`config.mk`:
```
export PLATFORM = asap7
export DESIGN_NAME = i2c_regfile_flat
export DESIGN_NICKNAME = d
export VERILOG_FILES = /design/src/rtl/i2c_regfile_pkg.sv /design/src/rtl/i2c_regfile_if.sv /design/src/rtl/i2c_ts_counter.sv /design/src/rtl/i2c_regfile.sv /design/src/flat_wrapper.sv
export SDC_FILE = /design/constraint.sdc
export NUM_CORES = 1
export LEC_CHECK = 0
export BUFFER_PORTS_ARGS = -buffer_cell BUFx2_ASAP7_75t_R
export CAP_MARGIN = 20
export CORE_UTILIZATION = 40
export CORNER = WC
export CTS_BUF_LIST = BUFx2_ASAP7_75t_R
export DETAILED_ROUTE_END_ITERATION = 10
export PLACE_DENSITY = 0.68
export SLEW_MARGIN = 20
export SYNTH_ARGS = -nofsm -noshare
export SYNTH_HDL_FRONTEND = slang
export SYNTH_SLANG_ARGS = --single-unit
```
`constraint.sdc`:
```
# times in ps, capacitances in fF
create_clock -name clk -period 356 [get_ports clk]
set_input_delay 35.6 -clock clk [delete_from_list [all_inputs] [get_ports clk]]
set_output_delay 35.6 -clock clk [all_outputs]
set_load 5 [all_outputs]
```
`src/rtl/i2c_regfile_pkg.sv`:
```
// i2c_regfile_pkg: register map, bit indices and reset values shared by the register file.
package i2c_regfile_pkg;

    localparam logic [7:0] DEVICE_ID      = 8'hA5;
    localparam logic [7:0] VERSION        = 8'h12;
    localparam logic [7:0] RDATA_UNMAPPED = 8'hEE;

    localparam logic [7:0] ADDR_ID      = 8'h00;
    localparam logic [7:0] ADDR_VER     = 8'h01;
    localparam logic [7:0] ADDR_SCRATCH = 8'h02;
    localparam logic [7:0] ADDR_CTRL    = 8'h03;
    localparam logic [7:0] ADDR_LED     = 8'h04;
    localparam logic [7:0] ADDR_STATUS  = 8'h05;
    localparam logic [7:0] ADDR_WR_CNT  = 8'h06;
    localparam logic [7:0] ADDR_TS0     = 8'h08;
    localparam logic [7:0] ADDR_TS1     = 8'h09;
    localparam logic [7:0] ADDR_TS2     = 8'h0A;
    localparam logic [7:0] ADDR_TS3     = 8'h0B;

    localparam int CTRL_LED_EN   = 0;
    localparam int CTRL_TS_RUN   = 1;
    localparam int CTRL_IRQ_EN   = 2;
    localparam int CTRL_SOFT_RST = 7;

    localparam int ST_WR_SEEN = 0;
    localparam int ST_RD_SEEN = 1;
    localparam int ST_BAD_WR  = 2;

    localparam logic [7:0] SCRATCH_RST = 8'h00;
    localparam logic [2:0] CTRL_RST    = 3'b000;
    localparam logic [7:0] LED_RST     = 8'h00;
    localparam logic [2:0] STICKY_RST  = 3'b000;
    localparam logic [7:0] WR_CNT_RST  = 8'h00;
    localparam logic [7:0] RDATA_RST   = 8'h00;

    // Only these four registers accept writes; everything else flags bad_wr.
    function automatic logic addr_writable(input logic [7:0] a);
        return a inside {ADDR_SCRATCH, ADDR_CTRL, ADDR_LED, ADDR_STATUS};
    endfunction

endpackage

```
`src/rtl/i2c_regfile_if.sv`:
```
// i2c_regfile_if: register strobe bus between the I2C slave (master side) and the register file.
interface i2c_regfile_if;
    logic [7:0] reg_addr;
    logic [7:0] reg_wdata;
    logic       reg_wr;
    logic       reg_rd;
    logic [7:0] reg_rdata;

    modport master (output reg_addr, reg_wdata, reg_wr, reg_rd, input reg_rdata);
    modport slave  (input reg_addr, reg_wdata, reg_wr, reg_rd, output reg_rdata);
endinterface

```
`src/rtl/i2c_ts_counter.sv`:
```
// i2c_ts_counter: free-running 32-bit timestamp with a snapshot register for atomic byte reads.
module i2c_ts_counter (
    input  logic        clk,
    input  logic        rst,
    input  logic        clr,
    input  logic        run,
    input  logic        snap,
    output logic [31:0] snap_o
);
    logic [31:0] cnt_q, cnt_d, snap_q, snap_d;

    assign cnt_d  = run ? cnt_q + 32'd1 : cnt_q;
    assign snap_d = snap ? cnt_q : snap_q;
    assign snap_o = snap_q;

    always_ff @(posedge clk) begin
        if (rst || clr) begin
            cnt_q  <= '0;
            snap_q <= '0;
        end else begin
            cnt_q  <= cnt_d;
            snap_q <= snap_d;
        end
    end
endmodule

```
`src/rtl/i2c_regfile.sv`:
```
// i2c_regfile: byte register file behind the I2C slave with LED control, sticky status and IRQ.
// Define I2C_REGFILE_TS_EN to include the timestamp counter/snapshot at 0x08-0x0B.
module i2c_regfile
    import i2c_regfile_pkg::*;
(
    input  logic                clk,
    input  logic                rst,
    i2c_regfile_if.slave        bus,
    input  logic [3:0]          status_i,
    output logic [7:0]          led_o,
    output logic                irq_o
);
    logic [7:0] scratch_q, scratch_d, led_q, led_d, wr_cnt_q, wr_cnt_d;
    logic [7:0] rdata_q, rdata_d, led_out_q;
    logic [2:0] ctrl_q, ctrl_d, sticky_q, sticky_d, w1c;
    logic       rd_q, irq_q, rd_rise, wr_ok, wr_bad, soft_rst;

`ifdef I2C_REGFILE_TS_EN
    localparam logic [2:0] CTRL_WMASK = 3'b111;
    logic [31:0] snap;

    i2c_ts_counter u_ts (
        .clk    (clk),
        .rst    (rst),
        .clr    (soft_rst),
        .run    (ctrl_q[CTRL_TS_RUN]),
        .snap   (rd_rise && bus.reg_addr == ADDR_TS0),
        .snap_o (snap)
    );
`else
    localparam logic [2:0] CTRL_WMASK = 3'b101;
`endif

    assign rd_rise  = bus.reg_rd & ~rd_q;
    assign wr_ok    = bus.reg_wr & addr_writable(bus.reg_addr);
    assign wr_bad   = bus.reg_wr & ~wr_ok;
    assign soft_rst = wr_ok && bus.reg_addr == ADDR_CTRL && bus.reg_wdata[CTRL_SOFT_RST];

    always_comb begin
        scratch_d = (wr_ok && bus.reg_addr == ADDR_SCRATCH) ? bus.reg_wdata : scratch_q;
        ctrl_d    = (wr_ok && bus.reg_addr == ADDR_CTRL) ? bus.reg_wdata[2:0] & CTRL_WMASK : ctrl_q;
        led_d     = (wr_ok && bus.reg_addr == ADDR_LED) ? bus.reg_wdata : led_q;
        wr_cnt_d  = wr_ok ? wr_cnt_q + 8'd1 : wr_cnt_q;
        w1c       = (wr_ok && bus.reg_addr == ADDR_STATUS) ? bus.reg_wdata[2:0] : 3'b000;
        // Clear first, then OR in this cycle's events so a hardware set beats W1C.
        sticky_d  = (sticky_q & ~w1c) | {wr_bad, rd_rise, wr_ok};
    end

    always_comb begin
        rdata_d = RDATA_UNMAPPED;
        case (bus.reg_addr)
            ADDR_ID:      rdata_d = DEVICE_ID;
            ADDR_VER:     rdata_d = VERSION;
            ADDR_SCRATCH: rdata_d = scratch_q;
            ADDR_CTRL:    rdata_d = {5'b00000, ctrl_q};
            ADDR_LED:     rdata_d = led_q;
            ADDR_STATUS:  rdata_d = {status_i, 1'b0, sticky_q};
            ADDR_WR_CNT:  rdata_d = wr_cnt_q;
`ifdef I2C_REGFILE_TS_EN
            ADDR_TS0:     rdata_d = snap[7:0];
            ADDR_TS1:     rdata_d = snap[15:8];
            ADDR_TS2:     rdata_d = snap[23:16];
            ADDR_TS3:     rdata_d = snap[31:24];
`endif
            default:      rdata_d = RDATA_UNMAPPED;
        endcase
    end

    // soft_rst takes precedence over every update carried by the same write.
    always_ff @(posedge clk) begin
        if (rst || soft_rst) begin
            scratch_q <= SCRATCH_RST;
            ctrl_q    <= CTRL_RST;
            led_q     <= LED_RST;
            sticky_q  <= STICKY_RST;
            wr_cnt_q  <= WR_CNT_RST;
        end else begin
            scratch_q <= scratch_d;
            ctrl_q    <= ctrl_d;
            led_q     <= led_d;
            sticky_q  <= sticky_d;
            wr_cnt_q  <= wr_cnt_d;
        end
    end

    always_ff @(posedge clk) begin
        if (rst) begin
            rd_q      <= 1'b0;
            rdata_q   <= RDATA_RST;
            led_out_q <= 8'h00;
            irq_q     <= 1'b0;
        end else begin
            rd_q      <= bus.reg_rd;
            rdata_q   <= rdata_d;
            led_out_q <= ctrl_q[CTRL_LED_EN] ? led_q : 8'h00;
            irq_q     <= ctrl_q[CTRL_IRQ_EN] & |sticky_q;
        end
    end

    assign bus.reg_rdata = rdata_q;
    assign led_o         = led_out_q;
    assign irq_o         = irq_q;
endmodule

```
`src/flat_wrapper.sv`:
```
// flat-port wrapper written by rule: the top's interface ports become plain ports
module i2c_regfile_flat import i2c_regfile_pkg::*;
  (clk, rst, status_i, led_o, irq_o, bus_reg_addr, bus_reg_wdata, bus_reg_wr, bus_reg_rd, bus_reg_rdata);
  i2c_regfile_if bus_i ();
  input  logic clk;
  input  logic rst;
  input  logic [3:0] status_i;
  output logic [7:0] led_o;
  output logic irq_o;
  input wire logic [$bits(bus_i.reg_addr)-1:0] bus_reg_addr;
  input wire logic [$bits(bus_i.reg_wdata)-1:0] bus_reg_wdata;
  input wire logic [$bits(bus_i.reg_wr)-1:0] bus_reg_wr;
  input wire logic [$bits(bus_i.reg_rd)-1:0] bus_reg_rd;
  output wire logic [$bits(bus_i.reg_rdata)-1:0] bus_reg_rdata;
  assign bus_i.reg_addr = bus_reg_addr;
  assign bus_i.reg_wdata = bus_reg_wdata;
  assign bus_i.reg_wr = bus_reg_wr;
  assign bus_i.reg_rd = bus_reg_rd;
  assign bus_reg_rdata = bus_i.reg_rdata;
  i2c_regfile u_core (.clk(clk), .rst(rst), .bus(bus_i), .status_i(status_i), .led_o(led_o), .irq_o(irq_o));
endmodule
```
==> flow_metrics.py, run 1 <==
metrics = {
    "layout": {
        "final_util_pct": 47.1,
        "fin_nets": 347,
        "fill_cells": 449,
        "drive_gt1_share_pct": 42.0,
        "diodes": 0,
        "area_growth_pct": 14.0,
    },
    "drt": {
        "drc_errors": 0,
        "drt_pre_antenna_iters": 4,
        "num_vias": 2482,
        "via_per_inst": 6.33,
        "wl_um": 664,
        "antenna_left": 0,
        "drtIter0Drc": 80,
        "wl_per_cell_um": 1.69,
    },
    "power_and_ir_drop": {
        "powerDensity_mw_per_mm2": 5200,
        "leakage_uw": 0.494,
        "ir_drop_uv": 1620,
    },
    "global_routing": {
        "grt-ovfl-total": 0,
        "grt_pass1_vias": 2264,
        "grt_pass1_wl_mm": 1.08,
        "grt_usage_pct": 6.34,
        "grt_start_max_net_pins": 22,
    },
    "placement": {
        "port_buffers": 40,
        "gp_congestion": 0.545,
        "dp_hpwl_um": 516,
    },
    "sta": {
        "tightest_slew_ps": 103,
        "grt_setup_unrepaired": "false",
        "slew_violations": 0,
        "max_freq_ghz": 2.92,
        "finalHoldViolations": 0,
        "min_period_over_period_pct": 96.0,
        "finalSetupViolCount": 0,
        "max_slew_margin_pct": 67.9,
        "whs_ps": 9.81,
        "fin_worst_skew_ps": 10.9,
        "layout_min_cycle_time_ps": 342,
    },
    "synthesis": {
        "synth-warning-count": 1,
        "synth-seq-area-share_pct": 38.7,
        "syn_area_um2": 35.4,
        "synth_ff_type": "DFFHQNx1",
        "synth_seq_cells": 47,
        "synth_nets": 300,
        "synth.distinct_cells": 30,
        "async_flop_share_pct": 0,
        "netlist_instances": 276,
        "syn_avg_cell_area_um2": 0.128,
    },
    "critical_path": {
        "critical_path_class": "flip-flop to flip-flop",
        "startpoint": "u_core.wr_cnt_q[1]",
        "startpoint_type": "flip-flop",
        "worstPathArrival_ps": 408,
        "slowest_delay_ps": 112,
        "worstPathMaxFanout": 5,
        "cp.required_ps": 422,
        "worst_setup_path_end_kind": "flip-flop",
        "cp_cell_sequence": "INVx1 > AND5x1 > AND4x1 > OA211x2",
        "rr_endpoint": "u_core.wr_cnt_q[6]",
        "rr_worst_depth": 4,
        "critPathSlowestCell": "DFFHQNx1",
        "r2r-start": "u_core.wr_cnt_q[1]",
        "crit_end": "u_core.wr_cnt_q[6]",
        "rrSetupSlack_ps": 14,
    },
    "clock_tree": {
        "clock_latency_ps": 89,
        "clock-sinks": 47,
        "post_cts_resized": 0,
        "cts_tree": "done",
        "numCtsBuffers": 5,
        "clkSlewWorstSetupHoldPaths_ps": 76,
        "root_buffer": "BUFx2",
        "htreeDepth": 2,
        "clockBufferDepth": 2,
    },
    "flow_run": {
        "cap_violations": 0,
    },
    "floorplan": {
        "core_area_um2": 85.8,
        "std_cell_rows": 34,
        "io_pins": 41,
        "fp.dieArea_um2": 130,
        "start_util_pct": 41.3,
        "die_w_um": 11.4,
        "dieHeight_um": 11.4,
    },
    "run_status": {
        "status": "finished, final reports clean",
    },
    "min_path": {
        "hold_path_class": "primary input to flip-flop",
    },
}
-- area by class of cell --
| cell class | count | area (um2) | share of cell area [%] |
|---|---|---|---|
| multi-input combinational | 158 | 16.4 | 40.6 |
| sequential | 47 | 13.7 | 33.9 |
| timing repair buffer | 76 | 5.90 | 14.6 |
| tap | 68 | 1.98 | 4.91 |
| inverter | 35 | 1.53 | 3.79 |
| clock inverter | 3 | 0.481 | 1.19 |
| clock buffer | 5 | 0.365 | 0.903 |
-- cell families after synthesis --
kind of cell,share of synthesized area [%]
buffers and inverters,15.0
AO/OA/AOI/OAI,22.2
XOR/XNOR,0.905
flip-flops,38.7
AND/OR/NAND/NOR,23.2
-- power breakdown --
part | leakage (uW) | switching (uW) | total (uW) | internal (uW)
Combinational | 0.362 | 14.2 | 27.3 | 12.7
Clock | 0.00908 | 42.9 | 58.5 | 15.6
Sequential | 0.123 | 0.808 | 124 | 123
-- state kept, by name, indices dropped and copies added, names as in the netlist --
signal,flops
u_core.ctrl_q,2
u_core.led_o,8
u_core.led_q,8
u_core.scratch_q,8
u_core.bus.reg_rdata,8
u_core.rd_q,1
u_core.wr_cnt_q,8
u_core.sticky_q,3
u_core.irq_o,1
-- how the worst min path moves through the flow --
stage | from | to | slack (ps) | cells after the start
2_1_floorplan | rst | u_core.bus.reg_rdata[1] | 27 | 1
3_3_place_gp | rst | u_core.bus.reg_rdata[1] | 68 | 2
3_5_place_dp | rst | u_core.bus.reg_rdata[3] | 67 | 2
4_1_cts | bus_reg_wdata[4] | u_core.led_q[4] | 8 | 3
5_1_grt | bus_reg_wdata[4] | u_core.scratch_q[4] | 3 | 3
6_report | bus_reg_wdata[4] | u_core.scratch_q[4] | 10 | 3
-- layer usage --
layer | vias to the layer above | track usage (%) | wire [um]
M7 | - | 0 | 0
M3 | 141 | 11.6 | 297
M6 | 0 | 0 | 0
M2 | 1308 | 14.9 | 274
M1 | 1011 | - | -
M5 | 0 | 2.49 | 26
M4 | 22 | 2.13 | 65
-- cells in the final DEF, fill, tap and decap left out, drive strengths merged --
cell type / n
OR5: 5
AND4: 2
AOI211: 1
AO32: 1
OR2: 2
NAND2: 28
INV: 37
AND2: 11
OR4: 3
BUF: 81
AND3: 6
OA21: 6
AO221: 1
AO31: 1
OR3: 16
NOR3: 2
OA211: 26
NOR2: 12
AOI21: 11
OAI21: 2
XNOR2: 2
AO21: 14
DFFHQN: 47
AO222: 1
OA31: 2
AOI221: 1
CKINVDC: 1
AND5: 2
-- per-stage QoR --
stage | std cells | worst slack, ps | TNS (ps) | cell area [um2] | total power (uW)
3_3_place_gp | 371 | -29.7 | -648 | 38.6 | 155
2_1_floorplan | 276 | -35.4 | -572 | 35.6 | 147
3_5_place_dp | 371 | -38.9 | -769 | 38.6 | 155
5_1_grt | 392 | 0.0113 | 0 | 40.4 | 216
4_1_cts | 392 | 14.5 | 0 | 40.4 | 211
6_report | 392 | 14.1 | 0 | 40.4 | 210
-- worst max-delay path, delay by kind of cell, from the launching register on --
family	cells	cell delay, ps
and+or+nand+nor	2	130
DFF	1	112
AOI/OAI and AO/OA	1	40
buffers and inverters	1	39
-- cells in the mapped netlist (6+ instances only) --
master	instances	area (um2)
AOI21x1	11	1.28
AND2x2	11	0.962
OA21x2	6	0.612
NOR2x1	12	1.05
OR3x1	16	1.40
DFFHQNx1	47	13.7
AND3x1	6	0.525
BUFx6f	15	2.19
BUFx2	17	1.24
NAND2x1	28	2.45
INVx1	35	1.53
OA211x2	26	3.03
AO21x1	14	1.22
-- what timing repair did --
| item | 4_1_cts | 5_1_grt |
|---|---|---|
| setup buffers | 0 | 0 |
| hold endpoints to repair | 23 | 0 |
| hold buffers | 13 | 0 |
(Power assumes the default switching activity.)
==> inputs of run 2 (changes only) <==
- GPL_ROUTABILITY_DRIVEN: not set -> 0
- RECOVER_POWER: not set -> 100
==> run 2 against run 1 <==
  * Critical path depth unchanged
  * Die area unchanged
  * Sequential share of layout area up 0.12 points
  * Non-clock buffer count unchanged
  * Worst setup slack better by 1.9 ps
  * Largest power group unchanged
  * Highest routed layer unchanged
==> flow_metrics.py, run 2 (synthesis results as in run 1) <==
metrics = {
    "power_and_ir_drop": {
        "ir_drop_uv": 1620,
        "sequentialPowerShare_pct": 59.3,
        "leakage_uw": 0.490,
        "clkPwrFrac_pct": 27.9,
        "internal-power_uw": 151,
        "switchingPower_uw": 57.7,
        "swShare_pct": 27.6,
        "powerDensity_mw_per_mm2": 5200,
        "pwr-share-comb_pct": 12.8,
    },
    "placement": {
        "dp_hpwl_um": 516,
        "post-place-ws_ps": -38.9,
        "port_buffers": 40,
        "placed_cell_area_um2": 38.6,
    },
    "clock_tree": {
        "clockBufferDepth": 2,
        "clock_latency_ps": 89,
        "root_buffer": "BUFx2",
        "clkSlewWorstSetupHoldPaths_ps": 76,
        "clock-sinks": 47,
        "numCtsBuffers": 5,
        "cts_tree": "done",
        "postCtsSetupRepairBufs": 0,
        "htreeDepth": 2,
    },
    "floorplan": {
        "die_w_um": 11.4,
        "fp.dieArea_um2": 130,
        "io_pins": 41,
        "dieHeight_um": 11.4,
        "start_util_pct": 41.3,
        "core_area_um2": 85.8,
        "std_cell_rows": 34,
    },
    "drt": {
        "drt_pre_antenna_iters": 4,
        "wl_um": 665,
        "num_vias": 2491,
        "antenna_left": 0,
        "via_per_inst": 6.35,
        "drc_errors": 0,
        "drtIter0Drc": 82,
        "wl_per_cell_um": 1.70,
    },
    "critical_path": {
        "startpoint_type": "flip-flop",
        "cp.required_ps": 422,
        "worstPathArrival_ps": 406,
        "slowest_delay_ps": 111,
        "cp_cell_sequence": "INVx1 > AND5x1 > AND4x1 > OA211x2",
        "rr_worst_depth": 4,
        "rrSetupSlack_ps": 16,
        "rr_endpoint": "u_core.wr_cnt_q[6]",
        "crit_end": "u_core.wr_cnt_q[6]",
        "worstPathMaxFanout": 5,
        "worst_setup_path_end_kind": "flip-flop",
        "startpoint": "u_core.wr_cnt_q[1]",
        "critical_path_class": "flip-flop to flip-flop",
        "critPathSlowestCell": "DFFHQNx1",
        "r2r-start": "u_core.wr_cnt_q[1]",
    },
    "flow_run": {
        "cap_violations": 0,
    },
    "sta": {
        "tightest_slew_ps": 105,
        "layout_min_cycle_time_ps": 340,
        "max_freq_ghz": 2.94,
        "fin_setup_tns_ps": 0,
        "min_period_over_period_pct": 95.5,
        "whs_ps": 9.81,
        "fin_worst_skew_ps": 11.0,
        "max_slew_margin_pct": 67.2,
        "finalHoldViolations": 0,
        "grt_setup_unrepaired": "false",
        "finalWorstSetupSlack_ps": 16.0,
        "slew_violations": 0,
        "finalSetupViolCount": 0,
    },
    "layout": {
        "layout_common_cells": "BUFx2, DFFHQNx1, INVx1, NAND2x1, OA211x2",
        "register_area_um2": 13.7,
        "multi_input_area_um2": 16.4,
        "area_growth_pct": 13.6,
        "diodes": 0,
        "final_util_pct": 46.9,
        "drive_gt1_share_pct": 42.0,
        "layout_commonest_cell": "BUFx2",
        "fin_nets": 347,
        "fill_cells": 449,
        "fin_area_um2": 40.2,
    },
    "global_routing": {
        "m2_usage_pct": 14.9,
        "grt_pass1_wl_mm": 1.08,
        "grtUsagem3_pct": 11.6,
        "top_usage_layer": "M2",
        "grt_use_m4_pct": 2.13,
        "grt_start_max_net_pins": 22,
        "grt_usage_pct": 6.34,
        "grt-ovfl-total": 0,
        "grt_pass1_vias": 2264,
    },
    "run_status": {
        "status": "finished, final reports clean",
    },
    "min_path": {
        "min-delay-start": "bus_reg_wdata[4]",
        "hold_path_class": "primary input to flip-flop",
    },
}
[run 2: final cells by class]
cell class | count | area share (%)
Timing Repair Buffer | 76 | 14.3
Clock buffer | 5 | 0.906
Clock inverter | 3 | 1.20
Tap cell | 68 | 4.93
Multi-Input combinational cell | 158 | 40.8
Inverter | 35 | 3.80
Sequential cell | 47 | 34.1
[run 2: what timing repair did]
| item | CTS | global route |
|---|---|---|
| hold buffers | 13 | 0 |
| gates resized for setup | 0 | 0 |
| setup endpoints to repair | 0 | 0 |
| hold endpoints to repair | 23 | 0 |
[run 2: power by group through the flow]
stage / sequential (uW) / clock (uW) / combinational, uW
final: 124 / 58.4 / 26.8
after global routing: 124 / 63.2 / 28.0
after CTS: 124 / 59.3 / 27.3
after detailed placement: 129 / 0 / 25.4
after global placement: 129 / 0 / 25.3
after floorplan: 129 / 0 / 17.6
[run 2: stage by stage]
step	cells	total power (uW)
after floorplan	276	147
after global placement	371	155
after detailed placement	371	155
after CTS	392	211
after global routing	392	216
final	392	209
[run 2: critical path, delay by kind of cell, from the launching register on]
kind | cells | cell delay [ps]
compound gates | 1 | 40
buf+inv | 1 | 38
flops | 1 | 111
simple gates | 2 | 130
[run 2: worst min path at each step]
stage	to	slack (ps)	cells past startpoint
2_1_floorplan	u_core.bus.reg_rdata[1]	27	1
3_3_place_gp	u_core.bus.reg_rdata[1]	68	2
3_5_place_dp	u_core.bus.reg_rdata[3]	67	2
4_1_cts	u_core.led_q[4]	8	3
5_1_grt	u_core.scratch_q[4]	3	3
6_report	u_core.scratch_q[4]	10	3
[run 2: metal layers]
metal | routed length (um) | part of all wire, %
M4 | 61 | 9.2
M5 | 26 | 3.9
M6 | 0 | 0
M7 | 0 | 0
M3 | 297 | 45
M2 | 279 | 42
==> inputs of run 3 (changes only) <==
--- a/config.mk
+++ b/config.mk
@@ -14,5 +14,5 @@
 export GPL_ROUTABILITY_DRIVEN = 0
 export PLACE_DENSITY = 0.68
-export RECOVER_POWER = 100
+export RECOVER_POWER = 50
 export SLEW_MARGIN = 20
 export SYNTH_ARGS = -nofsm -noshare
==> constraint.sdc (replaced) <==
# times in ps, capacitances in fF
create_clock -name clk -period 356 [get_ports clk]
set_input_delay 53.4 -clock clk [delete_from_list [all_inputs] [get_ports clk]]
set_output_delay 53.4 -clock clk [all_outputs]
set_load 5 [all_outputs]
==> run 3 against run 2 <==
  * Worst hold slack worse by 4.0 ps
  * Wire length is 1.8% lower
  * Highest routed layer unchanged
  * Sequential power about the same
  * Total power is 2.1% lower
  * Flip-flop and latch count unchanged
  * Combinational power shrank 2%
  * Via count decreased by 3.1%
==> flow_metrics.py, run 3 (synthesis results as in run 1) <==
metrics = {
    "run_status": {
        "status": "finished, final reports clean",
    },
    "critical_path": {
        "critical_path_class": "primary input to flip-flop",
        "cp_cell_sequence": "BUFx2 > OR5x1 > BUFx2 > OR4x1 > OR3x1 > AOI221x1",
        "cp.required_ps": 415,
        "rrSetupSlack_ps": 22,
        "cpLargestDelayFamily": "simple AND/OR/NAND/NOR gates",
        "worst_setup_path_end_kind": "flip-flop",
        "cp_common_cell": "BUFx2",
        "critPathSlowestCell": "OR5x1",
        "rr_worst_depth": 4,
        "rr_endpoint": "u_core.wr_cnt_q[6]",
        "path_buf_inv": 2,
        "startpoint_type": "primary input",
        "slowest_delay_ps": 93,
        "worstPathArrival_ps": 398,
        "r2r-start": "u_core.wr_cnt_q[0]",
        "worstPathMaxFanout": 11,
    },
    "power_and_ir_drop": {
        "swShare_pct": 26.8,
        "switchingPower_uw": 54.8,
        "internal-power_uw": 150,
        "fin_total_pwr_uw": 205,
        "sequentialPowerShare_pct": 60.6,
        "powerDensity_mw_per_mm2": 5160,
        "leakage_uw": 0.487,
        "ir_drop_uv": 2110,
        "pwr-share-comb_pct": 12.9,
        "clkPwrFrac_pct": 26.6,
    },
    "floorplan": {
        "start_util_pct": 41.3,
        "core_area_um2": 85.8,
        "die_w_um": 11.4,
        "io_pins": 41,
        "fp.dieArea_um2": 130,
        "dieHeight_um": 11.4,
        "std_cell_rows": 34,
    },
    "drt": {
        "wl_per_cell_um": 1.69,
        "via_per_inst": 6.24,
        "drtIter0Drc": 90,
        "num_vias": 2413,
        "drt_pre_antenna_iters": 5,
        "antenna_left": 0,
        "wl_um": 653,
        "drc_errors": 0,
    },
    "layout": {
        "fin_area_um2": 39.7,
        "register_area_um2": 13.7,
        "fin_nets": 342,
        "diodes": 0,
        "fill_cells": 457,
        "layout_common_cells": "BUFx2, DFFHQNx1, INVx1, NAND2x1, OA211x2",
        "layout_commonest_cell": "BUFx2",
        "drive_gt1_share_pct": 41.1,
        "multi_input_area_um2": 16.4,
        "area_growth_pct": 12.1,
    },
    "flow_run": {
        "cap_violations": 0,
    },
    "sta": {
        "slew_violations": 0,
        "max_slew_margin_pct": 65.2,
        "finalSetupViolCount": 0,
        "grt_setup_unrepaired": "false",
        "layout_min_cycle_time_ps": 339,
        "max_freq_ghz": 2.95,
        "fin_worst_skew_ps": 11.0,
        "whs_ps": 5.84,
        "finalHoldViolations": 0,
        "min_period_over_period_pct": 95.2,
        "tightest_slew_ps": 111,
    },
    "min_path": {
        "min-delay-start": "bus_reg_wdata[6]",
        "hold_path_class": "primary input to flip-flop",
        "holdPathEnd": "u_core.led_q[6]",
        "whs_path_depth": 2,
    },
    "clock_tree": {
        "post_cts_resized": 0,
        "clkSlewWorstSetupHoldPaths_ps": 71,
        "htreeDepth": 2,
        "root_buffer": "BUFx2",
        "clock_latency_ps": 86,
        "cts_tree": "done",
        "clock-sinks": 47,
        "numCtsBuffers": 5,
        "clockBufferDepth": 2,
    },
    "placement": {
        "dp_hpwl_um": 519,
        "placed_cell_area_um2": 39.0,
        "port_buffers": 40,
    },
    "global_routing": {
        "grt_pass1_wl_mm": 1.08,
        "grt_pass1_vias": 2275,
        "grt-ovfl-total": 0,
        "grt_start_max_net_pins": 23,
        "grt_usage_pct": 6.28,
    },
}
==> run 3: changes by cell type in the layout (fill, tap and decap cells not counted), sizes merged <==
cell,previous run,this run
INV,37,38
BUF,81,76
CKINVDC,1,0
==> run 3: power by group through the flow <==
stage	sequential [uW]	combinational, uW	clock (uW)
finish	124	26.3	54.5
global route	124	27.6	59.2
CTS	124	26.2	55.6
detailed placement	129	26.0	0
global placement	129	26.0	0
floorplan	129	17.6	0
==> run 3: cell type report <==
type | count | area share, %
Multi-Input combinational cell | 158 | 41.3
Inverter | 35 | 3.85
Sequential cell | 47 | 34.5
Tap cell | 68 | 4.99
Timing Repair Buffer | 71 | 13.8
Clock buffer | 5 | 0.918
Clock inverter | 3 | 0.587
==> run 3: worst max-delay path by stage <==
stage,startpoint,endpoint,slack [ps],depth (start not counted)
3_5_place_dp,bus_reg_addr[6],u_core.wr_cnt_q[3],-70,6
3_3_place_gp,bus_reg_addr[6],u_core.wr_cnt_q[3],-61,6
5_1_grt,u_core.wr_cnt_q[0],u_core.wr_cnt_q[6],13,4
6_report,bus_reg_addr[6],u_core.wr_cnt_q[3],17,6
4_1_cts,bus_reg_addr[6],u_core.wr_cnt_q[3],22,6
2_1_floorplan,bus_reg_addr[6],u_core.scratch_q[0],-53,6
==> run 3: per-layer routing <==
metal  vias to the layer above  global-route usage (%)  wire (um)
M1                        1001                       -          -
M2                        1257                    15.8        279
M3                         137                    11.2        285
M4                          18                    1.86         68
M5                           0                    1.96         20
M6                           0                       0          0
M7                           -                       0          0
==> run 3: through the flow <==
step           util [%]  cells  worst slack, ps  setup TNS, ps
4_1_cts            46.2    386             22.2              0
3_3_place_gp       45.4    377            -61.2          -1318
6_report           46.3    387             17.0              0
2_1_floorplan         -    276            -53.2           -957
3_5_place_dp       45.4    377            -69.8          -1421
5_1_grt            46.3    387             12.6              0
==> run 3: timing repair <==
| item | CTS | global route |
|---|---|---|
| hold buffers | 1 | 1 |
| hold endpoints to repair | 2 | 2 |
| setup buffers | 0 | 0 |
